This run uses the IHP SG13G2 PDK with a modified .lib file. The gates' delay, capacitance and power values were changed, so the results differ from those of the original IHP SG13G2. The other PDK files (.lef, .gds, wire RC) are unchanged.

### src/rtl/div_unsigned_mc_if.sv
// Stream bundle for div_unsigned_mc: {divisor, dividend} in, {remainder, quotient} out.
// The divider is the slave; whoever feeds it and drains it uses the master modport.
interface div_unsigned_mc_if #(
    parameter int DIVIDEND_W = 16,
    parameter int DIVISOR_W  = 3,
    parameter int USER_W     = 1
);
    logic [DIVISOR_W+DIVIDEND_W-1:0] s_axis_data;
    logic [USER_W-1:0]               s_axis_user;
    logic                            s_axis_valid;
    logic                            s_axis_ready;
    logic [DIVISOR_W+DIVIDEND_W-1:0] m_axis_data;
    logic [USER_W-1:0]               m_axis_user;
    logic                            m_axis_err;
    logic                            m_axis_valid;
    logic                            m_axis_ready;

    modport slave (
        input  s_axis_data, s_axis_user, s_axis_valid, m_axis_ready,
        output s_axis_ready, m_axis_data, m_axis_user, m_axis_err, m_axis_valid
    );

    modport master (
        output s_axis_data, s_axis_user, s_axis_valid, m_axis_ready,
        input  s_axis_ready, m_axis_data, m_axis_user, m_axis_err, m_axis_valid
    );
endinterface

### src/rtl/div_unsigned_mc.sv
// Multi-cycle unsigned divider: fast path for divisor 0/1, restoring shift-subtract otherwise.
// Optional macro DIV_POW2_FAST_EN sends power-of-two divisors down the fast path as well.
module div_unsigned_mc #(
    parameter int DIVIDEND_W = 16,
    parameter int DIVISOR_W  = 3,
    parameter int USER_W     = 1,
    parameter int SIM_DELAY  = 1
) (
    input  logic               aclk,
    input  logic               aresetn,
    input  logic               aclken,
    div_unsigned_mc_if.slave   bus
);
    localparam int WIDE_W = DIVIDEND_W + DIVISOR_W;
    localparam int IDX_W  = $clog2(DIVIDEND_W);

    // SIM_DELAY is accepted for drop-in compatibility; register updates carry no delay here.
    if (DIVIDEND_W < 2 || DIVISOR_W < 1 || DIVISOR_W > DIVIDEND_W || SIM_DELAY < 0) begin : g_bad_params
        $error("div_unsigned_mc: illegal parameter set");
    end

    typedef enum logic [2:0] {
        ST_IDLE = 3'b001,
        ST_CALC = 3'b010,
        ST_OUT  = 3'b100
    } state_t;

    state_t                  state_q, state_d;
    logic [IDX_W-1:0]        idx_q, idx_d;
    logic [DIVIDEND_W-1:0]   rem_q, rem_d;
    logic [DIVISOR_W-1:0]    dvsr_q, dvsr_d;
    logic [DIVIDEND_W-1:0]   quot_q, quot_d;
    logic [USER_W-1:0]       user_q, user_d;
    logic                    err_q, err_d;

    logic [DIVIDEND_W-1:0]   in_dividend_s;
    logic [DIVISOR_W-1:0]    in_divisor_s;
    logic                    accept_s;
    logic [WIDE_W-1:0]       shifted_s;
    logic [WIDE_W-1:0]       rem_wide_s;
    logic                    ge_s;
    logic [DIVIDEND_W-1:0]   rem_next_s;

`ifdef DIV_POW2_FAST_EN
    function automatic logic is_pow2_gt1(input logic [DIVISOR_W-1:0] v);
        return (v > DIVISOR_W'(1)) && ((v & (v - DIVISOR_W'(1))) == {DIVISOR_W{1'b0}});
    endfunction

    function automatic int pow2_log(input logic [DIVISOR_W-1:0] v);
        int r;
        r = 0;
        for (int b = 0; b < DIVISOR_W; b++) begin
            if (v[b]) begin
                r = b;
            end else begin
                r = r;
            end
        end
        return r;
    endfunction
`endif

    assign in_dividend_s = bus.s_axis_data[DIVIDEND_W-1:0];
    assign in_divisor_s  = bus.s_axis_data[WIDE_W-1:DIVIDEND_W];
    assign accept_s      = aclken & bus.s_axis_valid & (state_q == ST_IDLE);

    // The compare runs at the full widened width so divisor<<i never overflows.
    assign shifted_s  = WIDE_W'(dvsr_q) << idx_q;
    assign rem_wide_s = WIDE_W'(rem_q);
    assign ge_s       = (rem_wide_s >= shifted_s);
    assign rem_next_s = ge_s ? (rem_q - DIVIDEND_W'(shifted_s)) : rem_q;

    // Next-state and datapath update for the IDLE/CALC/OUT controller.
    always_comb begin
        state_d = state_q;
        idx_d   = idx_q;
        rem_d   = rem_q;
        dvsr_d  = dvsr_q;
        quot_d  = quot_q;
        user_d  = user_q;
        err_d   = err_q;
        case (state_q)
            ST_IDLE: begin
                if (accept_s) begin
                    dvsr_d = in_divisor_s;
                    user_d = bus.s_axis_user;
                    quot_d = {DIVIDEND_W{1'b0}};
                    err_d  = (in_divisor_s == {DIVISOR_W{1'b0}});
                    idx_d  = IDX_W'(DIVIDEND_W - 1);
                    rem_d  = in_dividend_s;
                    if (in_divisor_s == {DIVISOR_W{1'b0}}) begin
                        quot_d  = {DIVIDEND_W{1'b1}};
                        state_d = ST_OUT;
                    end else if (in_divisor_s == DIVISOR_W'(1)) begin
                        quot_d  = in_dividend_s;
                        rem_d   = {DIVIDEND_W{1'b0}};
                        state_d = ST_OUT;
`ifdef DIV_POW2_FAST_EN
                    end else if (is_pow2_gt1(in_divisor_s)) begin
                        quot_d  = in_dividend_s >> pow2_log(in_divisor_s);
                        rem_d   = in_dividend_s & ~({DIVIDEND_W{1'b1}} << pow2_log(in_divisor_s));
                        state_d = ST_OUT;
`endif
                    end else begin
                        state_d = ST_CALC;
                    end
                end else begin
                    state_d = ST_IDLE;
                end
            end
            ST_CALC: begin
                if (aclken) begin
                    quot_d[idx_q] = ge_s;
                    rem_d         = rem_next_s;
                    if ((idx_q == {IDX_W{1'b0}}) || (rem_next_s == {DIVIDEND_W{1'b0}})) begin
                        state_d = ST_OUT;
                    end else begin
                        idx_d = idx_q - IDX_W'(1);
                    end
                end else begin
                    state_d = ST_CALC;
                end
            end
            ST_OUT: begin
                if (aclken && bus.m_axis_ready) begin
                    state_d = ST_IDLE;
                end else begin
                    state_d = ST_OUT;
                end
            end
            default: begin
                state_d = ST_IDLE;
            end
        endcase
    end

    // State and datapath registers; aclken low freezes everything.
    always_ff @(posedge aclk or negedge aresetn) begin
        if (!aresetn) begin
            state_q <= ST_IDLE;
            idx_q   <= {IDX_W{1'b0}};
            rem_q   <= {DIVIDEND_W{1'b0}};
            dvsr_q  <= {DIVISOR_W{1'b0}};
            quot_q  <= {DIVIDEND_W{1'b0}};
            user_q  <= {USER_W{1'b0}};
            err_q   <= 1'b0;
        end else if (aclken) begin
            state_q <= state_d;
            idx_q   <= idx_d;
            rem_q   <= rem_d;
            dvsr_q  <= dvsr_d;
            quot_q  <= quot_d;
            user_q  <= user_d;
            err_q   <= err_d;
        end else begin
            state_q <= state_q;
            idx_q   <= idx_q;
            rem_q   <= rem_q;
            dvsr_q  <= dvsr_q;
            quot_q  <= quot_q;
            user_q  <= user_q;
            err_q   <= err_q;
        end
    end

    assign bus.s_axis_ready = aresetn & aclken & (state_q == ST_IDLE);
    assign bus.m_axis_valid = aresetn & aclken & (state_q == ST_OUT);
    assign bus.m_axis_data  = {rem_q[DIVISOR_W-1:0], quot_q};
    assign bus.m_axis_user  = user_q;
    assign bus.m_axis_err   = err_q;
endmodule

### src/flat_wrapper.sv
// flat-port wrapper written by rule: the top's interface ports become plain ports
module div_unsigned_mc_flat 
#(
    parameter int DIVIDEND_W = 16,
    parameter int DIVISOR_W  = 3,
    parameter int USER_W     = 1,
    parameter int SIM_DELAY  = 1
)
  (aclk, aresetn, aclken, bus_s_axis_data, bus_s_axis_user, bus_s_axis_valid, bus_m_axis_ready, bus_s_axis_ready, bus_m_axis_data, bus_m_axis_user, bus_m_axis_err, bus_m_axis_valid);
  div_unsigned_mc_if #(.DIVIDEND_W(DIVIDEND_W), .DIVISOR_W(DIVISOR_W), .USER_W(USER_W)) bus_i ();
  input  logic aclk;
  input  logic aresetn;
  input  logic aclken;
  input wire logic [$bits(bus_i.s_axis_data)-1:0] bus_s_axis_data;
  input wire logic [$bits(bus_i.s_axis_user)-1:0] bus_s_axis_user;
  input wire logic [$bits(bus_i.s_axis_valid)-1:0] bus_s_axis_valid;
  input wire logic [$bits(bus_i.m_axis_ready)-1:0] bus_m_axis_ready;
  output wire logic [$bits(bus_i.s_axis_ready)-1:0] bus_s_axis_ready;
  output wire logic [$bits(bus_i.m_axis_data)-1:0] bus_m_axis_data;
  output wire logic [$bits(bus_i.m_axis_user)-1:0] bus_m_axis_user;
  output wire logic [$bits(bus_i.m_axis_err)-1:0] bus_m_axis_err;
  output wire logic [$bits(bus_i.m_axis_valid)-1:0] bus_m_axis_valid;
  assign bus_i.s_axis_data = bus_s_axis_data;
  assign bus_i.s_axis_user = bus_s_axis_user;
  assign bus_i.s_axis_valid = bus_s_axis_valid;
  assign bus_i.m_axis_ready = bus_m_axis_ready;
  assign bus_s_axis_ready = bus_i.s_axis_ready;
  assign bus_m_axis_data = bus_i.m_axis_data;
  assign bus_m_axis_user = bus_i.m_axis_user;
  assign bus_m_axis_err = bus_i.m_axis_err;
  assign bus_m_axis_valid = bus_i.m_axis_valid;
  div_unsigned_mc #(.DIVIDEND_W(DIVIDEND_W), .DIVISOR_W(DIVISOR_W), .USER_W(USER_W), .SIM_DELAY(SIM_DELAY)) u_core (.aclk(aclk), .aresetn(aresetn), .aclken(aclken), .bus(bus_i));
endmodule
### config.mk
export PLATFORM = ihp-sg13g2
export DESIGN_NAME = div_unsigned_mc_flat
export DESIGN_NICKNAME = d
export VERILOG_FILES = /design/src/rtl/div_unsigned_mc_if.sv /design/src/rtl/div_unsigned_mc.sv /design/src/flat_wrapper.sv
export SDC_FILE = /design/constraint.sdc
export NUM_CORES = 1
export LEC_CHECK = 0
export ABC_AREA = 1
export BUFFER_PORTS_ARGS = -buffer_cell sg13g2_buf_2
export CAP_MARGIN = 20
export CORE_UTILIZATION = 36
export DETAILED_ROUTE_END_ITERATION = 12
export LIB_FILES = /design/modified/sg13g2_stdcell_typ_1p20V_25C.lib
export SETUP_SLACK_MARGIN = 0.15
export SLEW_MARGIN = 10
export SYNTH_ARGS = -nofsm -noshare
export SYNTH_HDL_FRONTEND = slang
export SYNTH_SLANG_ARGS = --single-unit
### constraint.sdc
create_clock -name aclk -period 3.5 [get_ports aclk]
set_clock_uncertainty 0.1 [all_clocks]
set_input_delay 0.7 -clock aclk [delete_from_list [all_inputs] [get_ports aclk]]
set_output_delay 0.7 -clock aclk [all_outputs]
set_load 0.05 [all_outputs]
### ihp-sg13g2_excerpts/config.mk
# From ihp-sg13g2/config.mk (excerpt)
# The design's config.mk overrides what is set with ?=.
export DONT_USE_CELLS += \
sg13g2_lgcp_1 \
sg13g2_sighold \
sg13g2_slgcp_1 \
sg13g2_dfrbp_2
export CORE_MARGIN ?= 17.5
export PLACE_DENSITY ?= 0.65
export MIN_ROUTING_LAYER    ?= Metal2
export MAX_ROUTING_LAYER    ?= Metal5
### ihp-sg13g2_excerpts/tech.lef
# From ihp-sg13g2/lef/sg13g2_tech.lef (excerpt)
LAYER Metal2
  TYPE ROUTING ;
  DIRECTION VERTICAL ;
  PITCH 0.48 ;
  WIDTH 0.20 ;
END Metal2
LAYER Metal3
  TYPE ROUTING ;
  DIRECTION HORIZONTAL ;
  PITCH 0.42 ;
  WIDTH 0.20 ;
END Metal3
LAYER Metal4
  TYPE ROUTING ;
  DIRECTION VERTICAL ;
  PITCH 0.48 ;
  WIDTH 0.20 ;
END Metal4
LAYER Metal5
  TYPE ROUTING ;
  DIRECTION HORIZONTAL ;
  PITCH 0.42 ;
  WIDTH 0.20 ;
END Metal5
# From ihp-sg13g2/lef/sg13g2_stdcell.lef (excerpt)
SITE CoreSite
  CLASS CORE ;
  SIZE 0.48 BY 3.78 ;
END CoreSite
### ihp-sg13g2_excerpts/setRC.tcl
# From ihp-sg13g2/setRC.tcl (excerpt)
# kohm/um and pF/um, for estimates until the routed wires are extracted.
set_layer_rc -layer Metal2 -resistance 2.53519E-03 -capacitance 1.69121E-04
set_layer_rc -layer Metal3 -resistance 1.54329E-03 -capacitance 1.82832E-04
set_layer_rc -layer Metal4 -resistance 6.31424E-04 -capacitance 1.66454E-04
set_layer_rc -layer Metal5 -resistance 6.84051E-04 -capacitance 8.57431E-05
set_wire_rc -signal -resistance 2.07259E-03 -capacitance 1.73072E-04
set_wire_rc -clock -resistance 2.48603E-03 -capacitance 1.44812E-04
### ihp-sg13g2_excerpts/modified/cells.lib
/* Modified .lib (not the original IHP SG13G2 values) */
/* An excerpt, not the whole library; the values are the modified ones that the flow read. It holds,
   for a selection of cell families, the type with the most instances after synthesis of run 1. It
   also covers part of the worst setup path after layout of run 1. Delay tables are given for some
   arcs of that path, cut to the rows and columns near its slews and loads. Of an arc's conditions,
   only those that set its delay on the path are kept. Further tables are examples, with their first
   few index points only. Everything else is left out. */
/* /design/modified/sg13g2_stdcell_typ_1p20V_25C.lib (modified) */
library (sg13g2_stdcell_typ_1p20V_25C) {
  delay_model : table_lookup;
  capacitive_load_unit (1,pf);
  leakage_power_unit : "1pW";
  time_unit : "1ns";
  voltage_unit : "1V";
  nom_voltage : 1.2;
  power_lut_template (POWER_7x7ds1) {
    variable_1 : input_transition_time;
    variable_2 : total_output_net_capacitance;
  }
  lu_table_template (TIMING_DELAY_7x7ds1) {
    variable_1 : input_net_transition;
    variable_2 : total_output_net_capacitance;
  }
  power_lut_template (passive_POWER_7x1ds1) {
    variable_1 : input_transition_time;
  }
  cell (sg13g2_a21o_1) {
    area : 12.7008;
    cell_leakage_power : 126.637;
    pin (X) {
      direction : "output";
      function : "((A1*A2)+B1)";
      timing () {
        related_pin : "A1";
        timing_sense : positive_unate;
        timing_type : combinational;
        cell_rise (TIMING_DELAY_7x7ds1) {
          index_1 ("0.0186, 0.0966");
          index_2 ("0.001, 0.0234, 0.039");
          values ( \
            "0.0920763, 0.172664, 0.222839", \
            "0.132973, 0.213703, 0.263854" \
          );
        }
      }
    }
    pin (A1) {
      direction : "input";
      capacitance : 0.00222842;
      rise_capacitance : 0.00222218;
      fall_capacitance : 0.00223466;
    }
    pin (A2) {
      direction : "input";
      capacitance : 0.00230202;
      rise_capacitance : 0.00233814;
      fall_capacitance : 0.00226589;
    }
    pin (B1) {
      direction : "input";
      capacitance : 0.00215794;
      rise_capacitance : 0.00221069;
      fall_capacitance : 0.00210519;
    }
  }
  cell (sg13g2_and3_1) {
    area : 12.7008;
    cell_leakage_power : 63.0647;
    pin (X) {
      direction : "output";
      function : "(A*B*C)";
      timing () {
        related_pin : "A";
        timing_sense : positive_unate;
        timing_type : combinational;
        cell_rise (TIMING_DELAY_7x7ds1) {
          index_1 ("0.0186, 0.0966");
          index_2 ("0.001, 0.0234");
          values ( \
            "0.100688, 0.185369", \
            "0.136304, 0.221556" \
          );
        }
      }
    }
    pin (A) {
      direction : "input";
      capacitance : 0.00218072;
      rise_capacitance : 0.0021746;
      fall_capacitance : 0.00218683;
    }
    pin (B) {
      direction : "input";
      capacitance : 0.00216239;
      rise_capacitance : 0.00219862;
      fall_capacitance : 0.00212617;
    }
    pin (C) {
      direction : "input";
      capacitance : 0.00216933;
      rise_capacitance : 0.00221588;
      fall_capacitance : 0.00212278;
    }
  }
  cell (sg13g2_buf_1) {
    area : 7.2576;
    cell_leakage_power : 71.7061;
    pin (X) {
      direction : "output";
      function : "A";
      timing () {
        related_pin : "A";
        timing_sense : positive_unate;
        timing_type : combinational;
        cell_rise (TIMING_DELAY_7x7ds1) {
          index_1 ("0.0186, 0.0966");
          index_2 ("0.0234, 0.039");
          values ( \
            "0.117621, 0.162069", \
            "0.152213, 0.196733" \
          );
        }
      }
    }
    pin (A) {
      direction : "input";
      capacitance : 0.00224076;
      rise_capacitance : 0.0022698;
      fall_capacitance : 0.00221171;
    }
  }
  cell (sg13g2_dfrbpq_1) {
    area : 48.9888;
    cell_leakage_power : 280.784;
    pin (Q) {
      direction : "output";
      function : "IQ";
      timing () {
        related_pin : "CLK";
        timing_sense : non_unate;
        timing_type : rising_edge;
        cell_rise (TIMING_DELAY_7x7ds1) {
          index_1 ("0.0186, 0.0966, 0.174");
          index_2 ("0.001, 0.0234");
          values ( \
            "0.186011, 0.263652", \
            "0.230721, 0.309045", \
            "0.261267, 0.339448" \
          );
        }
      }
    }
    pin (CLK) {
      direction : "input";
      capacitance : 0.00238192;
      rise_capacitance : 0.00255364;
      fall_capacitance : 0.00218159;
      internal_power () {
        rise_power (passive_POWER_7x1ds1) {
          index_1 ("0.0186, 0.0966, 0.174");
          values ( \
            "0.013698, 0.013219, 0.0132518" \
          );
        }
      }
    }
    pin (D) {
      direction : "input";
      capacitance : 0.00122087;
      rise_capacitance : 0.0012122;
      fall_capacitance : 0.00122956;
    }
    pin (RESET_B) {
      direction : "input";
      capacitance : 0.00437453;
      rise_capacitance : 0.00438307;
      fall_capacitance : 0.00436741;
    }
    ff (IQ,IQN) {
      clear : "RESET_B'";
      clocked_on : "CLK";
      next_state : "D";
    }
  }
  cell (sg13g2_inv_1) {
    area : 5.4432;
    cell_leakage_power : 54.1828;
    pin (Y) {
      direction : "output";
      function : "!(A)";
      timing () {
        related_pin : "A";
        timing_sense : negative_unate;
        timing_type : combinational;
        cell_rise (TIMING_DELAY_7x7ds1) {
          index_1 ("0.0186, 0.0966, 0.174, 0.3294");
          index_2 ("0.001, 0.0234, 0.039");
          values ( \
            "0.0242663, 0.100178, 0.151202", \
            "0.0470034, 0.150307, 0.203364", \
            "0.058362, 0.190015, 0.24926", \
            "0.072511, 0.251443, 0.326169" \
          );
        }
      }
    }
    pin (A) {
      direction : "input";
      capacitance : 0.00249468;
      rise_capacitance : 0.0025397;
      fall_capacitance : 0.00244967;
    }
  }
  cell (sg13g2_mux2_1) {
    area : 18.144;
    cell_leakage_power : 197.071;
    pin (X) {
      direction : "output";
      function : "(!S*A0)+(S*A1)";
      timing () {
        related_pin : "A0";
        timing_sense : positive_unate;
        timing_type : combinational;
        cell_rise (TIMING_DELAY_7x7ds1) {
          index_1 ("0.0186, 0.0966, 0.174");
          index_2 ("0.001, 0.0234, 0.039");
          values ( \
            "0.116644, 0.220909, 0.286447", \
            "0.169077, 0.273834, 0.339514", \
            "0.204757, 0.310833, 0.376725" \
          );
        }
      }
    }
    pin (A0) {
      direction : "input";
      capacitance : 0.00211322;
      rise_capacitance : 0.00214549;
      fall_capacitance : 0.00208094;
    }
    pin (A1) {
      direction : "input";
      capacitance : 0.0021923;
      rise_capacitance : 0.00222444;
      fall_capacitance : 0.00216016;
    }
    pin (S) {
      direction : "input";
      capacitance : 0.00383824;
      rise_capacitance : 0.00387341;
      fall_capacitance : 0.00380306;
    }
  }
  cell (sg13g2_nand2_1) {
    area : 7.2576;
    cell_leakage_power : 49.5598;
    pin (Y) {
      direction : "output";
      function : "!(A*B)";
      internal_power () {
        related_pin : "B";
        rise_power (POWER_7x7ds1) {
          index_1 ("0.0186, 0.0966");
          index_2 ("0.001, 0.0234");
          values ( \
            "0.0022826, 0.00245524", \
            "0.00210409, 0.00229595" \
          );
        }
      }
    }
    pin (A) {
      direction : "input";
      capacitance : 0.00259734;
      rise_capacitance : 0.00263488;
      fall_capacitance : 0.0025598;
    }
    pin (B) {
      direction : "input";
      capacitance : 0.00268031;
      rise_capacitance : 0.00278643;
      fall_capacitance : 0.00257418;
    }
  }
  cell (sg13g2_nand2_2) {
    area : 10.8864;
    pin (Y) {
      direction : "output";
      function : "!(A*B)";
      timing () {
        related_pin : "B";
        timing_sense : negative_unate;
        timing_type : combinational;
        cell_fall (TIMING_DELAY_7x7ds1) {
          index_1 ("0.0186, 0.0966, 0.174");
          index_2 ("0.001, 0.0468, 0.078");
          values ( \
            "0.0305212, 0.121198, 0.181706", \
            "0.0521935, 0.154839, 0.215999", \
            "0.0643609, 0.18355, 0.24748" \
          );
        }
      }
    }
    pin (A) {
      direction : "input";
      capacitance : 0.00503246;
      rise_capacitance : 0.0051158;
      fall_capacitance : 0.00494913;
    }
    pin (B) {
      direction : "input";
      capacitance : 0.00514182;
      rise_capacitance : 0.00535708;
      fall_capacitance : 0.00492655;
    }
  }
  cell (sg13g2_nor2_1) {
    area : 7.2576;
    cell_leakage_power : 56.388;
    pin (Y) {
      direction : "output";
      function : "!(A+B)";
    }
    pin (A) {
      direction : "input";
      capacitance : 0.0022197;
      rise_capacitance : 0.00219889;
      fall_capacitance : 0.0022405;
    }
    pin (B) {
      direction : "input";
      capacitance : 0.00213091;
      rise_capacitance : 0.00218472;
      fall_capacitance : 0.0020771;
    }
  }
  cell (sg13g2_nor2_2) {
    area : 10.8864;
    pin (Y) {
      direction : "output";
      function : "!(A+B)";
      timing () {
        related_pin : "B";
        timing_sense : negative_unate;
        timing_type : combinational;
        cell_rise (TIMING_DELAY_7x7ds1) {
          index_1 ("0.0186, 0.0966");
          index_2 ("0.001, 0.0234");
          values ( \
            "0.0425534, 0.136065", \
            "0.0706713, 0.182542" \
          );
        }
      }
    }
    pin (A) {
      direction : "input";
      capacitance : 0.00423642;
      rise_capacitance : 0.00420305;
      fall_capacitance : 0.0042698;
    }
    pin (B) {
      direction : "input";
      capacitance : 0.00409115;
      rise_capacitance : 0.00419832;
      fall_capacitance : 0.00398398;
    }
  }
  cell (sg13g2_o21ai_1) {
    area : 9.072;
    cell_leakage_power : 49.3896;
    pin (Y) {
      direction : "output";
      function : "!((A1+A2)*B1)";
      timing () {
        related_pin : "A2";
        timing_sense : negative_unate;
        timing_type : combinational;
        cell_rise (TIMING_DELAY_7x7ds1) {
          index_1 ("0.0186, 0.0966");
          index_2 ("0.001, 0.0234");
          values ( \
            "0.0631625, 0.233673", \
            "0.0949292, 0.272151" \
          );
        }
      }
      internal_power () {
        related_pin : "B1";
        rise_power (POWER_7x7ds1) {
          index_1 ("0.0186, 0.0966, 0.174");
          index_2 ("0.001, 0.0234");
          values ( \
            "0.00243386, 0.00317192", \
            "0.00221345, 0.00283272", \
            "0.00242654, 0.00262483" \
          );
        }
      }
    }
    pin (A1) {
      direction : "input";
      capacitance : 0.00300068;
      rise_capacitance : 0.00308312;
      fall_capacitance : 0.00291824;
    }
    pin (A2) {
      direction : "input";
      capacitance : 0.00297313;
      rise_capacitance : 0.00313951;
      fall_capacitance : 0.00280676;
    }
    pin (B1) {
      direction : "input";
      capacitance : 0.00285657;
      rise_capacitance : 0.00293666;
      fall_capacitance : 0.00277648;
    }
  }
  cell (sg13g2_xnor2_1) {
    area : 14.5152;
    cell_leakage_power : 140.232;
    pin (Y) {
      direction : "output";
      function : "!(A^B)";
      timing () {
        related_pin : "B";
        timing_sense : positive_unate;
        timing_type : combinational;
        when : "A";
        cell_fall (TIMING_DELAY_7x7ds1) {
          index_1 ("0.0186, 0.0966, 0.174");
          index_2 ("0.001, 0.0234, 0.039");
          values ( \
            "0.0654653, 0.148503, 0.206399", \
            "0.0946018, 0.179835, 0.237931", \
            "0.113521, 0.199807, 0.257883" \
          );
        }
      }
    }
    pin (A) {
      direction : "input";
      capacitance : 0.0047223;
      rise_capacitance : 0.00475018;
      fall_capacitance : 0.00469442;
    }
    pin (B) {
      direction : "input";
      capacitance : 0.00427418;
      rise_capacitance : 0.00429207;
      fall_capacitance : 0.00425629;
    }
  }
}
Results with the modified .lib:
# Cells and area after synthesis of run 1, for the excerpt's cell types
[synth_cells_by_type] cell_type="nand2_1" n=131 total_area_um2=950.7
[synth_cells_by_type] cell_type="inv_1" n=96 total_area_um2=522.5
[synth_cells_by_type] cell_type="o21ai_1" n=86 total_area_um2=780.2
[synth_cells_by_type] cell_type="dfrbpq_1" n=44 total_area_um2=2155.5
[synth_cells_by_type] cell_type="nand2_2" n=29 total_area_um2=315.7
[synth_cells_by_type] cell_type="nor2_1" n=20 total_area_um2=145.2
[synth_cells_by_type] cell_type="buf_1" n=17 total_area_um2=123.4
[synth_cells_by_type] cell_type="xnor2_1" n=11 total_area_um2=159.7
[synth_cells_by_type] cell_type="a21o_1" n=8 total_area_um2=101.6
[synth_cells_by_type] cell_type="nor2_2" n=7 total_area_um2=76.2
[synth_cells_by_type] cell_type="mux2_1" n=4 total_area_um2=72.6
[synth_cells_by_type] cell_type="and3_1" n=1 total_area_um2=12.7
[synth_cells_by_type] cell_type="types not in the excerpt (15)" n=139 total_area_um2=1544.1
[synth_cells_by_type] cell_type="total" n=593 total_area_um2=6960.0

# Worst setup path after layout of run 1, arc by arc
# With extracted wires. A load is pins plus wire; the timer also models wire resistance, so a delay can differ from the table's value at that load.
[layout_launch] kind="reg-to-reg" launch_clk_at_ns=0.1831
[layout_arcs] cell_type="dfrbpq_1" pins="CLK->Q" edge_in_out="rise->rise" input_wire_delay_ns=0.0000 input_transition_ns=0.0287 fanout=3 output_load_pF=0.0165 arc_delay_ns=0.2455
[layout_arcs] cell_type="buf_1" pins="A->X" edge_in_out="rise->rise" input_wire_delay_ns=0.0001 input_transition_ns=0.0892 fanout=7 output_load_pF=0.0340 arc_delay_ns=0.1789
[layout_arcs] cell_type="nand2_2" pins="B->Y" edge_in_out="rise->fall" input_wire_delay_ns=0.0005 input_transition_ns=0.1472 fanout=6 output_load_pF=0.0219 arc_delay_ns=0.1118
[layout_arcs] cell_type="inv_1" pins="A->Y" edge_in_out="fall->rise" input_wire_delay_ns=0.0002 input_transition_ns=0.0988 fanout=2 output_load_pF=0.0099 arc_delay_ns=0.0885
[layout_arcs] cell_type="nand2_1" pins="A->Y" edge_in_out="rise->fall" input_wire_delay_ns=0.0001 input_transition_ns=0.0714 fanout=3 output_load_pF=0.0105 arc_delay_ns=0.0826
[layout_arcs] cell_type="o21ai_1" pins="A2->Y" edge_in_out="fall->rise" input_wire_delay_ns=0.0001 input_transition_ns=0.0698 fanout=3 output_load_pF=0.0137 arc_delay_ns=0.1830
[layout_arcs] cell_type="nand2_1" pins="A->Y" edge_in_out="rise->fall" input_wire_delay_ns=0.0002 input_transition_ns=0.1806 fanout=2 output_load_pF=0.0108 arc_delay_ns=0.1149
[layout_arcs] cell_type="xnor2_1" pins="B->Y" edge_in_out="fall->fall" input_wire_delay_ns=0.0001 input_transition_ns=0.0887 fanout=2 output_load_pF=0.0160 arc_delay_ns=0.1486
[layout_arcs] cell_type="nand2_2" pins="B->Y" edge_in_out="fall->rise" input_wire_delay_ns=0.0002 input_transition_ns=0.1040 fanout=2 output_load_pF=0.0080 arc_delay_ns=0.0576
[layout_arcs] cell_type="nand3_1" pins="A->Y" edge_in_out="rise->fall" input_wire_delay_ns=0.0001 input_transition_ns=0.0407 fanout=3 output_load_pF=0.0097 arc_delay_ns=0.0959
[layout_arcs] cell_type="nand3_1" pins="A->Y" edge_in_out="fall->rise" input_wire_delay_ns=0.0001 input_transition_ns=0.0930 fanout=1 output_load_pF=0.0066 arc_delay_ns=0.0624
[layout_arcs] cell_type="nand2_2" pins="A->Y" edge_in_out="rise->fall" input_wire_delay_ns=0.0001 input_transition_ns=0.0590 fanout=2 output_load_pF=0.0106 arc_delay_ns=0.0563
[layout_arcs] cell_type="(+10 left out)"
[layout_arcs] cell_type="nand2_1" pins="A->Y" edge_in_out="rise->fall" input_wire_delay_ns=0.0019 input_transition_ns=0.2106 fanout=2 output_load_pF=0.0077 arc_delay_ns=0.1027
[layout_arcs] cell_type="nand2_1" pins="A->Y" edge_in_out="fall->rise" input_wire_delay_ns=0.0000 input_transition_ns=0.0768 fanout=1 output_load_pF=0.0036 arc_delay_ns=0.0434
[layout_arcs] cell_type="nand2_1" pins="B->Y" edge_in_out="rise->fall" input_wire_delay_ns=0.0000 input_transition_ns=0.0422 fanout=1 output_load_pF=0.0030 arc_delay_ns=0.0467
[layout_arcs] cell_type="inv_1" pins="A->Y" edge_in_out="fall->rise" input_wire_delay_ns=0.0000 input_transition_ns=0.0304 fanout=1 output_load_pF=0.0034 arc_delay_ns=0.0362
[layout_arcs] cell_type="nand2b_1" pins="B->Y" edge_in_out="rise->fall" input_wire_delay_ns=0.0000 input_transition_ns=0.0280 fanout=1 output_load_pF=0.0116 arc_delay_ns=0.0784
[layout_arcs] cell_type="nor2_2" pins="B->Y" edge_in_out="fall->rise" input_wire_delay_ns=0.0002 input_transition_ns=0.0716 fanout=1 output_load_pF=0.0057 arc_delay_ns=0.0838
[layout_arcs] cell_type="nand3_1" pins="A->Y" edge_in_out="rise->fall" input_wire_delay_ns=0.0001 input_transition_ns=0.0681 fanout=2 output_load_pF=0.0100 arc_delay_ns=0.1071
[layout_arcs] cell_type="nand2_1" pins="A->Y" edge_in_out="fall->rise" input_wire_delay_ns=0.0001 input_transition_ns=0.0981 fanout=1 output_load_pF=0.0058 arc_delay_ns=0.0566
[layout_arcs] cell_type="nand2_2" pins="A->Y" edge_in_out="rise->fall" input_wire_delay_ns=0.0000 input_transition_ns=0.0431 fanout=5 output_load_pF=0.0194 arc_delay_ns=0.0704
[layout_arcs] cell_type="nand2_2" pins="A->Y" edge_in_out="fall->rise" input_wire_delay_ns=0.0002 input_transition_ns=0.0742 fanout=4 output_load_pF=0.0133 arc_delay_ns=0.0509
[layout_arcs] cell_type="nand2_1" pins="A->Y" edge_in_out="rise->fall" input_wire_delay_ns=0.0001 input_transition_ns=0.0507 fanout=1 output_load_pF=0.0035 arc_delay_ns=0.0464
[layout_arcs] cell_type="nand2_1" pins="A->Y" edge_in_out="fall->rise" input_wire_delay_ns=0.0000 input_transition_ns=0.0365 fanout=1 output_load_pF=0.0032 arc_delay_ns=0.0313
[layout_path_end] t_arrival_ns=2.9743 required_time_ns=3.4432 setup_slack_ns=0.4688

Results with the modified .lib:
==> metrics.md, run 1 <==
| Metric | Value |
|---|---|
| Post-synth cell types | `27` |
| CTS Buffer Depth | `2` |
| Area Growth Syn to Fin | `6.93%` |
| Proportion of layout cells with a drive suffix above 1 | `0.148` |
| CP max-delay cell | `dfrbpq_1` |
| Final Max Tran Viols | `0` |
| First-pass GRT wire length | `~24 mm` |
| Starting DRT DRC Count | `between 200 and 250` |
| RSZ-0062 raised after global routing | `false` |
| Vias in the first global route | `a little under 4000` |
| # port buffers | `47` |
| Largest net degree at the start of global routing | `9` |
| CP most frequent cell | `nand2_2` |
| CP max FO | `8` |
| Final TNS setup | `0 ns` |
| Final #Nets | `~700` |
| Leakage power | `a little over 0.5 uW` |
| Hold Crit Class | `reg2reg` |
| Post-Syn Area per Cell | `around 12 um2` |
| Die Span X | `174 um` |
| Crit path largest cell delay | `between 0.2 and 0.3 ns` |
| Die area | `30300 um2` |
| Status | `completed` |
| Yosys warnings | `1` |
| Slew @ Worst Pin | `0.314 ns` |
| Post-DRT Antenna Nets | `0` |
| Setup crit start kind | `flip-flop` |
| CP Class | `reg2reg` |
| CTS tree | `done` |
| Pwr/cell area | `516 nW/um2` |
| Clock sinks | `44` |
| GPL Wtd Cong | `0.500` |
| Final antenna diode count | `0` |
| Yosys reg bits | `44` |
| Critical path data required time | `3.44 ns` |
| Highest clock rate | `between 0.3 and 0.4 GHz` |
| DR vias/cell | `5.87` |
| Die H | `~170 um` |
| Critical path capture point type | `flip-flop` |
| Detail Placement HPWL | `12.6 mm` |
| Crit share post-route | `0.866` |
| Total global routing overflow | `0` |
| Setup-failing EPs final | `0` |
| Maxcap violations | `0` |
| Clock-pin transition on the worst setup and hold timing paths | `0.03 ns` |
| Pre-CTS WS | `approximately 0.4 ns` |
| Mapped Area | `a little under 7000 um2` |
| Root buf cell | `buf_8` |
| Minimum clock period | `3.03 ns` |
| Cell count after synthesis | `593` |
| Initial antenna violation count | `0` |
| Core area | `roughly 19000 um2` |
| Maximum vdd ir drop | `7010 uV` |
| Total Routing Usage GR | `0.0694` |
| Max_slew headroom | `0.875` |
| Total power | `3840 uW` |
| I/O Pins | `48` |
| CTS buffer count | `9` |
| Worst skew pair latency | `about 0.18 ns` |
| Rows | `36` |
| Via count | `slightly below 4000` |
| DRC viols | `0` |
| # H-tree levels | `3` |
| Initial Utilization | `0.369` |
| Post-Syn Nets | `618` |
| Pins over their fanout limit | `0` |
| N_taps | `0` |
| First-pass DRT Iterations | `4` |
| Sequential share of the synthesized area | `0.310` |
| Setup ws final | `0.469 ns` |
| Main synth FF type | `dfrbpq_1` |
| DRT Wirelength | `15.2 mm` |
| DR WL/cell | `between 20 and 25 um` |
| Hold Buf Count CTS | `0` |
| Final Hold Viols | `0` |
| WP data arrival | `2.97 ns` |
## layout make-up
type | instances | area (um2)
Timing Repair Buffer | 89 | 731
Sequential cell | 44 | 2160
Fill cell | 1280 | 11400
Multi-Input combinational cell | 416 | 3730
Inverter | 102 | 591
Clock buffer | 9 | 212
Clock inverter | 4 | 21.8
## worst max-delay path, delay by kind of cell (launching register included)
family	cells	cell delay, ns
buffers and inverters	4	0.51
AND/OR/NAND/NOR	27	1.70
XOR/XNOR	1	0.15
AO/OA/AOI/OAI	1	0.18
flip-flops	1	0.25
## layer usage
layer | vias up | global-route usage | wire length (um)
Metal4 | 0 | 0 | 528
Metal5 | - | 0 | 0
Metal1 | 2053 | - | -
Metal3 | 80 | 0.109 | 6930
Metal2 | 1763 | 0.176 | 7750
## report_power, final
part	internal, uW	switching, uW	total (uW)
Sequential	1230	103	1330
Combinational	872	1170	2040
Clock	333	131	465
Total	2430	1400	3840
## synthesized netlist by cell type, types with 2 or more instances
master      n  area (um2)
buf_16      5         227
o21ai_1    86         780
nand2_1   131         951
nand4_1     3        32.7
buf_8       2        47.2
nor2_1     20         145
inv_2       3        21.8
nand2_2    29         316
a21o_1      8         102
nand2b_1    7        63.5
nor2_2      7        76.2
inv_1      96         523
inv_8       2        36.3
nor3_1      3        27.2
xnor2_1    11         160
buf_1      17         123
mux2_1      4        72.6
xor2_1      5        72.6
buf_4       4        58.1
nand3_1    98         889
dfrbpq_1   44        2160
buf_2       3        27.2
## registers in the layout, summed over array words and instances (netlist names)
register and flops:
u_core.quot_q 16, u_core.rem_q 16, u_core.idx_q 4, u_core.dvsr_q 3, u_core.state_q 3, u_core.bus.m_axis_err 1, u_core.bus.m_axis_user 1
## kinds of logic (layout without fill, tap and decap cells)
kind of cell           count (synthesis)  in the layout  synth area share
AO/OA/AOI/OAI                         95             95             0.128
XOR/XNOR                              16             16            0.0334
buffers and inverters                133            204             0.154
flip-flops                            44             44             0.310
multiplexers                           4              4            0.0104
AND/OR/NAND/NOR                      301            301             0.364
## worst paths after layout
kind / startpoint / endpoint / slack, ns / cells after the start
min: u_core.state_q[0] / u_core.state_q[0] / 0.23 / 2
max in group asynchronous: aresetn / u_core.idx_q[2] / 1.92 / 4
max reg2reg: u_core.idx_q[0] / u_core.idx_q[3] / 0.47 / 33
min reg2reg: u_core.state_q[0] / u_core.state_q[0] / 0.23 / 2
min in group asynchronous: aresetn / u_core.quot_q[2] / 0.79 / 2
max: u_core.idx_q[0] / u_core.idx_q[3] / 0.47 / 33
## placed cells by master, fill, tap and decap left out, drive strengths merged
cell type  instances
nand4              3
xnor2             11
nand2            160
nand3b             1
a21oi              1
dfrbpq            44
a21o               8
nand2b             7
o21ai             86
nand3             98
buf               98
nor2              27
xor2               5
nor3               3
inv              106
mux2               4
and2               1
and3               1
## per-stage QoR
stage               std cells  area, um2  hold WS (ns)   util
floorplan                 593       6960         0.192      -
global placement          650       7200         0.209  0.381
detailed placement        650       7200         0.217  0.381
CTS                       663       7440         0.228  0.394
global route              664       7440         0.241  0.394
finish                    664       7440         0.225  0.394
## what timing repair did
action	4_1_cts	5_1_grt
resized for setup	0	0
setup endpoints to repair	0	7
setup buffers	0	1
endpoints found under the hold margin	0	0
(Power assumes the default switching activity.)
==> inputs of run 2 (changes only) <==
Settings changed: CORE_ASPECT_RATIO set to 1.1.
Results with the modified .lib:
==> run 2 against run 1 <==
Sequential cell count is the same. First-iteration DRC count grew 22%. Register-to-register slack gained 0.02 ns. Sequential share of layout area is essentially flat. Core utilization shrank 0.14 points. Hold slack lost 0.0072 ns. Critical path type unchanged.
==> metrics.md, run 2 (synthesis results as in run 1) <==
| Metric | Value |
|---|---|
| Status | `completed` |
| CTS tree | `done` |
| Pwr/cell area | `517 nW/um2 (+0.17%)` |
| Die area | `30300 um2 (about the same)` |
| # H-tree levels | `3 (unchanged)` |
| Maxcap violations | `0 (unchanged)` |
| RSZ-0062 raised after global routing | `false` |
| Filler cell count | `1272 (-0.63%)` |
| Root buf cell | `buf_8` |
| Largest net degree at the start of global routing | `9 (unchanged)` |
| Internal power | `2450 uW (+0.54%)` |
| DRC viols | `0 (unchanged)` |
| Seq pwr share | `0.346 (about the same)` |
| Initial Utilization | `0.367 (-0.00162)` |
| Max_slew headroom | `0.826 (-0.0485)` |
| Hold Buf Count CTS | `0 (unchanged)` |
| WP data arrival | `2.96 ns (about the same)` |
| N_taps | `0 (unchanged)` |
| CTS Buffer Depth | `2 (unchanged)` |
| Hold Crit Class | `reg2reg` |
| DR vias/cell | `5.93 (+1.0%)` |
| DRT Wirelength | `15.1 mm (-0.80%)` |
| Setup-failing EPs final | `0 (unchanged)` |
| Slew @ Worst Pin | `0.436 ns (+0.122 ns)` |
| Placed instance area | `7200 um2 (about the same)` |
| Final antenna diode count | `0 (unchanged)` |
| Critical path data required time | `3.44 ns (about the same)` |
| Vias in the first global route | `3948 (unchanged)` |
| Rows | `38 (+5.6%)` |
| Via count | `3936 (+1.0%)` |
| Area Growth Syn to Fin | `7.01% (about the same)` |
| CP max-delay cell | `dfrbpq_1` |
| Worst skew pair latency | `0.18 ns (about the same)` |
| Area of the multi-input gates | `3730 um2 (unchanged)` |
| First-pass DRT Iterations | `4 (unchanged)` |
| Commonest non-fill, non-tap cells in the layout | `nand2_1, inv_1, nand3_1` |
| Setup crit start kind | `flip-flop` |
| Initial antenna violation count | `0 (unchanged)` |
| Leading cell type in the layout, fill and taps excluded | `nand2_1` |
| Pins over their fanout limit | `0 (unchanged)` |
| Clk pwr share | `0.121 (about the same)` |
| Core area | `19000 um2 (+0.44%)` |
| Regs by FF count | `u_core.quot_q: 16 flops, u_core.rem_q: 16 flops, u_core.idx_q: 4 flops` |
| Proportion of layout cells with a drive suffix above 1 | `0.152 (+0.00452)` |
| Die H | `181 um (+3.9%)` |
| Final Hold Viols | `0 (unchanged)` |
| Total Routing Usage GR | `0.0697 (+0.000252)` |
| Crit path largest cell delay | `0.23 ns (-0.02 ns)` |
| Leakage power | `0.517 uW (+1.2%)` |
| Final TNS setup | `0 ns (unchanged)` |
| GPL Wtd Cong | `0.493 (-1.3%)` |
| Crit share post-route | `0.861 (-0.00500)` |
| Starting DRT DRC Count | `285 (+22%)` |
| Clock-pin transition on the worst setup and hold timing paths | `0.03 ns (about the same)` |
| Final Max Tran Viols | `0 (unchanged)` |
| Final instance area | `7450 um2 (about the same)` |
| DR WL/cell | `22.7 um (-0.80%)` |
| Total global routing overflow | `0 (unchanged)` |
| Maximum vdd ir drop | `13400 uV (+92%)` |
| CP max FO | `7 (-1)` |
| First-pass GRT wire length | `24.2 mm (-0.33%)` |
| Highest clock rate | `0.332 GHz (+0.58%)` |
| Combinational group share of total power | `0.533 (about the same)` |
| CP Class | `reg2reg` |
| CTS buffer count | `9 (unchanged)` |
| Die Span X | `168 um (-3.7%)` |
| Net Sw Power | `1400 uW (-0.26%)` |
| CP most frequent cell | `nand2_2` |
| Clock sinks | `44 (unchanged)` |
| Post-DRT Antenna Nets | `0 (unchanged)` |
| Final #Nets | `687 (unchanged)` |
| Register area | `2160 um2 (unchanged)` |
| Critical path capture point type | `flip-flop` |
| Sw Share | `0.364 (-0.00184)` |
| I/O Pins | `48 (unchanged)` |
| # port buffers | `47 (unchanged)` |
| Minimum clock period | `3.01 ns (-0.0175 ns)` |
| Detail Placement HPWL | `12.4 mm (-1.0%)` |
-- run 2: timing repair --
action | in CTS | in global routing
setup endpoints to repair | 0 | 7
resized for setup | 0 | 2
setup buffers | 0 | 2
-- run 2: cell type report --
| cell class | count | area share |
|---|---|---|
| flip-flops and latches | 44 | 0.289 |
| clock inverters | 4 | 0.00292 |
| repair buffers | 89 | 0.0989 |
| multi-input cells | 416 | 0.501 |
| inverters | 102 | 0.0794 |
| clock buffers | 9 | 0.0285 |
-- run 2: worst paths after layout --
check	startpoint	cells after the start	slack [ns]	to
min reg2reg	u_core.state_q[0]	2	0.22	u_core.state_q[0]
max in group asynchronous	aresetn	4	1.84	u_core.dvsr_q[1]
min in group asynchronous	aresetn	1	0.73	u_core.rem_q[10]
min	u_core.state_q[0]	2	0.22	u_core.state_q[0]
max reg2reg	u_core.idx_q[2]	36	0.49	u_core.idx_q[3]
max	u_core.idx_q[2]	36	0.49	u_core.idx_q[3]
-- run 2: critical path, delay by kind of cell, from the launching register on --
kind,cells,cell delay (ns)
and+or+nand+nor,31,1.91
buffers and inverters,4,0.43
DFF,1,0.23
AOI/OAI and AO/OA,1,0.14
-- run 2: metrics by stage --
stage,setup slack (ns),instances,utilization,total power [uW],hold WS (ns)
after floorplan,1.08,593,-,3140,0.192
after global placement,0.538,649,0.380,3350,0.205
after detailed placement,0.435,649,0.380,3360,0.213
after CTS,0.408,662,0.392,3840,0.225
after global routing,0.175,664,0.393,4100,0.244
final,0.486,664,0.393,3850,0.218
-- run 2: power by group through the flow --
| stage | sequential [uW] | combinational (uW) | clock, uW |
|---|---|---|---|
| after floorplan | 1470 | 1670 | 0 |
| after global placement | 1340 | 2010 | 0 |
| after detailed placement | 1340 | 2020 | 0 |
| after CTS | 1330 | 2030 | 478 |
| after global routing | 1350 | 2250 | 497 |
| final | 1330 | 2050 | 467 |
-- run 2: layer usage --
metal,GRT usage,vias to the layer above,wire [um]
Metal2,0.180,1797,7890
Metal5,0,-,0
Metal1,-,2049,-
Metal3,0.107,90,6620
Metal4,0,0,574
==> inputs of run 3 (changes only) <==
Settings changed: ABC_AREA 1 to not set.
Results with the modified .lib:
==> run 3 against run 2 <==
Critical endpoint is now u_core.state_q[2]. Clock power barely moved. Sequential power about the same. Highest routed layer is now Metal5. Power is 1.9% lower. Routed wire length grew 45%. Largest cell class unchanged. Setup slack worse by 0.46 ns.
==> metrics.md, run 3 <==
| Metric | Value |
|---|---|
| Status | `completed` |
| Sequential share of the synthesized area | `0.269 (-0.0406)` |
| Pins over their fanout limit | `0 (unchanged)` |
| Clock-pin transition on the worst setup and hold timing paths | `0.03 ns (about the same)` |
| CTS Buffer Depth | `2 (unchanged)` |
| Filler cell count | `1438 (+13%)` |
| CTS tree | `done` |
| Critical path capture point type | `flip-flop` |
| Rows | `41 (+7.9%)` |
| CP max FO | `5 (-2)` |
| Mapped Area | `8010 um2 (+15%)` |
| Starting DRT DRC Count | `453 (+59%)` |
| CP Launch Point | `u_core.idx_q[0]` |
| Hold Crit Class | `reg2reg` |
| CP Class | `reg2reg` |
| Dpl cells | `723 (+11%)` |
| Core area | `21900 um2 (+16%)` |
| Most common cell in the netlist | `o21ai_1` |
| Crit share post-route | `0.993 (+0.132)` |
| Critical path data required time | `3.43 ns (about the same)` |
| Vias in the first global route | `5152 (+30%)` |
| Crit path largest cell delay | `0.34 ns (+0.11 ns)` |
| Cell family with most CP delay | `simple AND/OR/NAND/NOR gates` |
| RSZ-0062 raised after global routing | `true` |
| CTS buffer count | `9 (unchanged)` |
| Worst skew pair latency | `0.18 ns (about the same)` |
| Cell count after synthesis | `659 (+11%)` |
| Crit-path cells | `mux2_1, mux2_1, or4_1, a221oi_1, a221oi_1, a221oi_1, buf_2, buf_1, a21oi_2, buf_1, nor2_1, a221oi_1, nor4_2, and3_2, or3_1, nor2b_1` |
| CP most frequent cell | `a221oi_1` |
| Die H | `191 um (+5.9%)` |
| Initial antenna violation count | `0 (unchanged)` |
| Pre-CTS WS | `-0.113 ns (-0.548 ns)` |
| Root buf cell | `buf_8` |
| Final Max Tran Viols | `0 (unchanged)` |
| Worst setup endpoint | `u_core.state_q[2]` |
| Main synth FF type | `dfrbpq_1` |
| N_taps | `0 (unchanged)` |
| # H-tree levels | `3 (unchanged)` |
| Die Span X | `177 um (+5.8%)` |
| Regs by FF count | `u_core.quot_q: 16 flops, u_core.rem_q: 16 flops, u_core.idx_q: 4 flops` |
| Minimum clock period | `3.47 ns (+0.461 ns)` |
| Total Routing Usage GR | `0.0862 (+0.0166)` |
| Via count | `5440 (+38%)` |
| Hold Buf Count CTS | `0 (unchanged)` |
| Commonest non-fill, non-tap cells in the layout | `buf_1, o21ai_1, a21oi_1` |
| Yosys reg bits | `44 (unchanged)` |
| Top cell type's share of synthesized area | `0.269 (-0.0406)` |
| Post-Syn Area per Cell | `12.2 um2 (+3.6%)` |
| DR vias/cell | `7.14 (+20%)` |
| R2R Setup Slk | `0.03 ns (-0.46 ns)` |
| Detail Placement HPWL | `17.3 mm (+39%)` |
| Total global routing overflow | `0 (unchanged)` |
| Final #Nets | `785 (+14%)` |
| Pwr/cell area | `416 nW/um2 (-20%)` |
| Final instance area | `9080 um2 (+22%)` |
| Post-synth cell types | `30 (+11%)` |
| CP bufs+invs | `3 (-1)` |
| Area Growth Syn to Fin | `13.4%` |
| CP max-delay cell | `or4_1` |
| First-pass GRT wire length | `34.0 mm (+40%)` |
| DRT Wirelength | `21.8 mm (+45%)` |
| Die area | `33900 um2 (+12%)` |
| Highest clock rate | `0.288 GHz (-13%)` |
| Maxcap violations | `0 (unchanged)` |
| Yosys warnings | `1 (unchanged)` |
| Crit path depth | `16 (-56%)` |
| I/O Pins | `48 (unchanged)` |
| WP data arrival | `3.41 ns (+0.45 ns)` |
| Hold_ws | `0.233 ns (+0.0155 ns)` |
| Post-DRT Antenna Nets | `0 (unchanged)` |
| Largest area contributor in the netlist | `dfrbpq_1` |
| Leakage power | `0.585 uW (+13%)` |
| DRC viols | `0 (unchanged)` |
| Leading cell type in the layout, fill and taps excluded | `buf_1` |
| Setup crit start kind | `flip-flop` |
| # port buffers | `47 (unchanged)` |
| Proportion of layout cells with a drive suffix above 1 | `0.127 (-0.0248)` |
| Setup ws final | `0.0252 ns (-0.461 ns)` |
| GPL Wtd Cong | `0.536 (+8.7%)` |
| Non-filler cells, final | `762 (+15%)` |
| Maximum vdd ir drop | `3820 uV (-72%)` |
| Final Hold Viols | `0 (unchanged)` |
| Post-Syn Nets | `684 (+11%)` |
| DR WL/cell | `28.6 um (+26%)` |
| Largest net degree at the start of global routing | `9 (unchanged)` |
| First-pass DRT Iterations | `5 (+1)` |
| Synth top area cells | `dfrbpq_1, o21ai_1, a21oi_1, buf_1, nand2_1` |
| Setup-failing EPs final | `0 (unchanged)` |
| Reg2Reg Launch Point | `u_core.idx_q[0]` |
| Initial Utilization | `0.365 (-0.00205)` |
| Max_slew headroom | `0.809 (-0.0173)` |
| Worst flop-to-flop path endpoint | `u_core.state_q[2]` |
| Clock sinks | `44 (unchanged)` |
| Placed instance area | `8510 um2 (+18%)` |
| Most instantiated cells after synthesis | `o21ai_1, a21oi_1, buf_1` |
| Slew @ Worst Pin | `0.479 ns (+0.0434 ns)` |
| R2R cell count | `16 (-56%)` |
| Final antenna diode count | `0 (unchanged)` |
## run 3: layer usage
metal | vias up | wire [um] | track usage
Metal3 | 320 | 9210 | 0.129
Metal1 | 2575 | - | -
Metal5 | - | 18 | 0
Metal4 | 2 | 2010 | 0.00598
Metal2 | 2543 | 10600 | 0.221
## run 3: power by group
part | switching, uW | internal, uW | total, uW
logic | 1050 | 921 | 1970
clock network | 131 | 333 | 465
registers | 120 | 1220 | 1340
total | 1300 | 2470 | 3780
## run 3: how the worst min path moves through the flow
stage	from	endpoint	slack [ns]	cells past startpoint
2_1_floorplan	u_core.rem_q[2]	u_core.rem_q[2]	0.24	2
3_3_place_gp	u_core.quot_q[2]	u_core.quot_q[2]	0.22	2
3_5_place_dp	u_core.quot_q[2]	u_core.quot_q[2]	0.22	2
4_1_cts	u_core.quot_q[10]	u_core.quot_q[10]	0.23	2
5_1_grt	u_core.quot_q[11]	u_core.quot_q[11]	0.24	2
6_report	u_core.quot_q[10]	u_core.quot_q[10]	0.23	2
## run 3: layout make-up
class	count	area [um2]	share of cell area
clock buffer	9	212	0.0234
clock inverter	4	21.8	0.00240
inverter	25	138	0.0152
multi-input combinational	514	5190	0.571
sequential	44	2160	0.238
timing repair buffer	166	1360	0.150
## run 3: repair_timing
item,4_1_cts,5_1_grt
resized for setup,14,20
pin swaps,9,25
setup buffers,10,16
setup endpoints to repair,7,7
## run 3: metrics by stage
stage / TNS [ns] / utilization / total power, uW
2_1_floorplan: 0 / - / 2680
3_3_place_gp: -0.0117 / 0.388 / 3120
3_5_place_dp: -0.283 / 0.388 / 3150
4_1_cts: 0 / 0.404 / 3670
5_1_grt: -0.833 / 0.414 / 3980
6_report: 0 / 0.414 / 3780
## run 3: cells by family after synthesis
group / Yosys count / synth area share
AOI/OAI and AO/OA: 221 / 0.280
xor gates and xnor gates: 17 / 0.0308
buffers and inverters: 101 / 0.0931
DFF: 44 / 0.269
muxes: 11 / 0.0249
and+or+nand+nor: 265 / 0.302
## run 3: tightest hold or removal path: stages (launching register included)
cell	delay, ns
dfrbpq_1	0.20
a21oi_1	0.05
a21oi_1	0.04
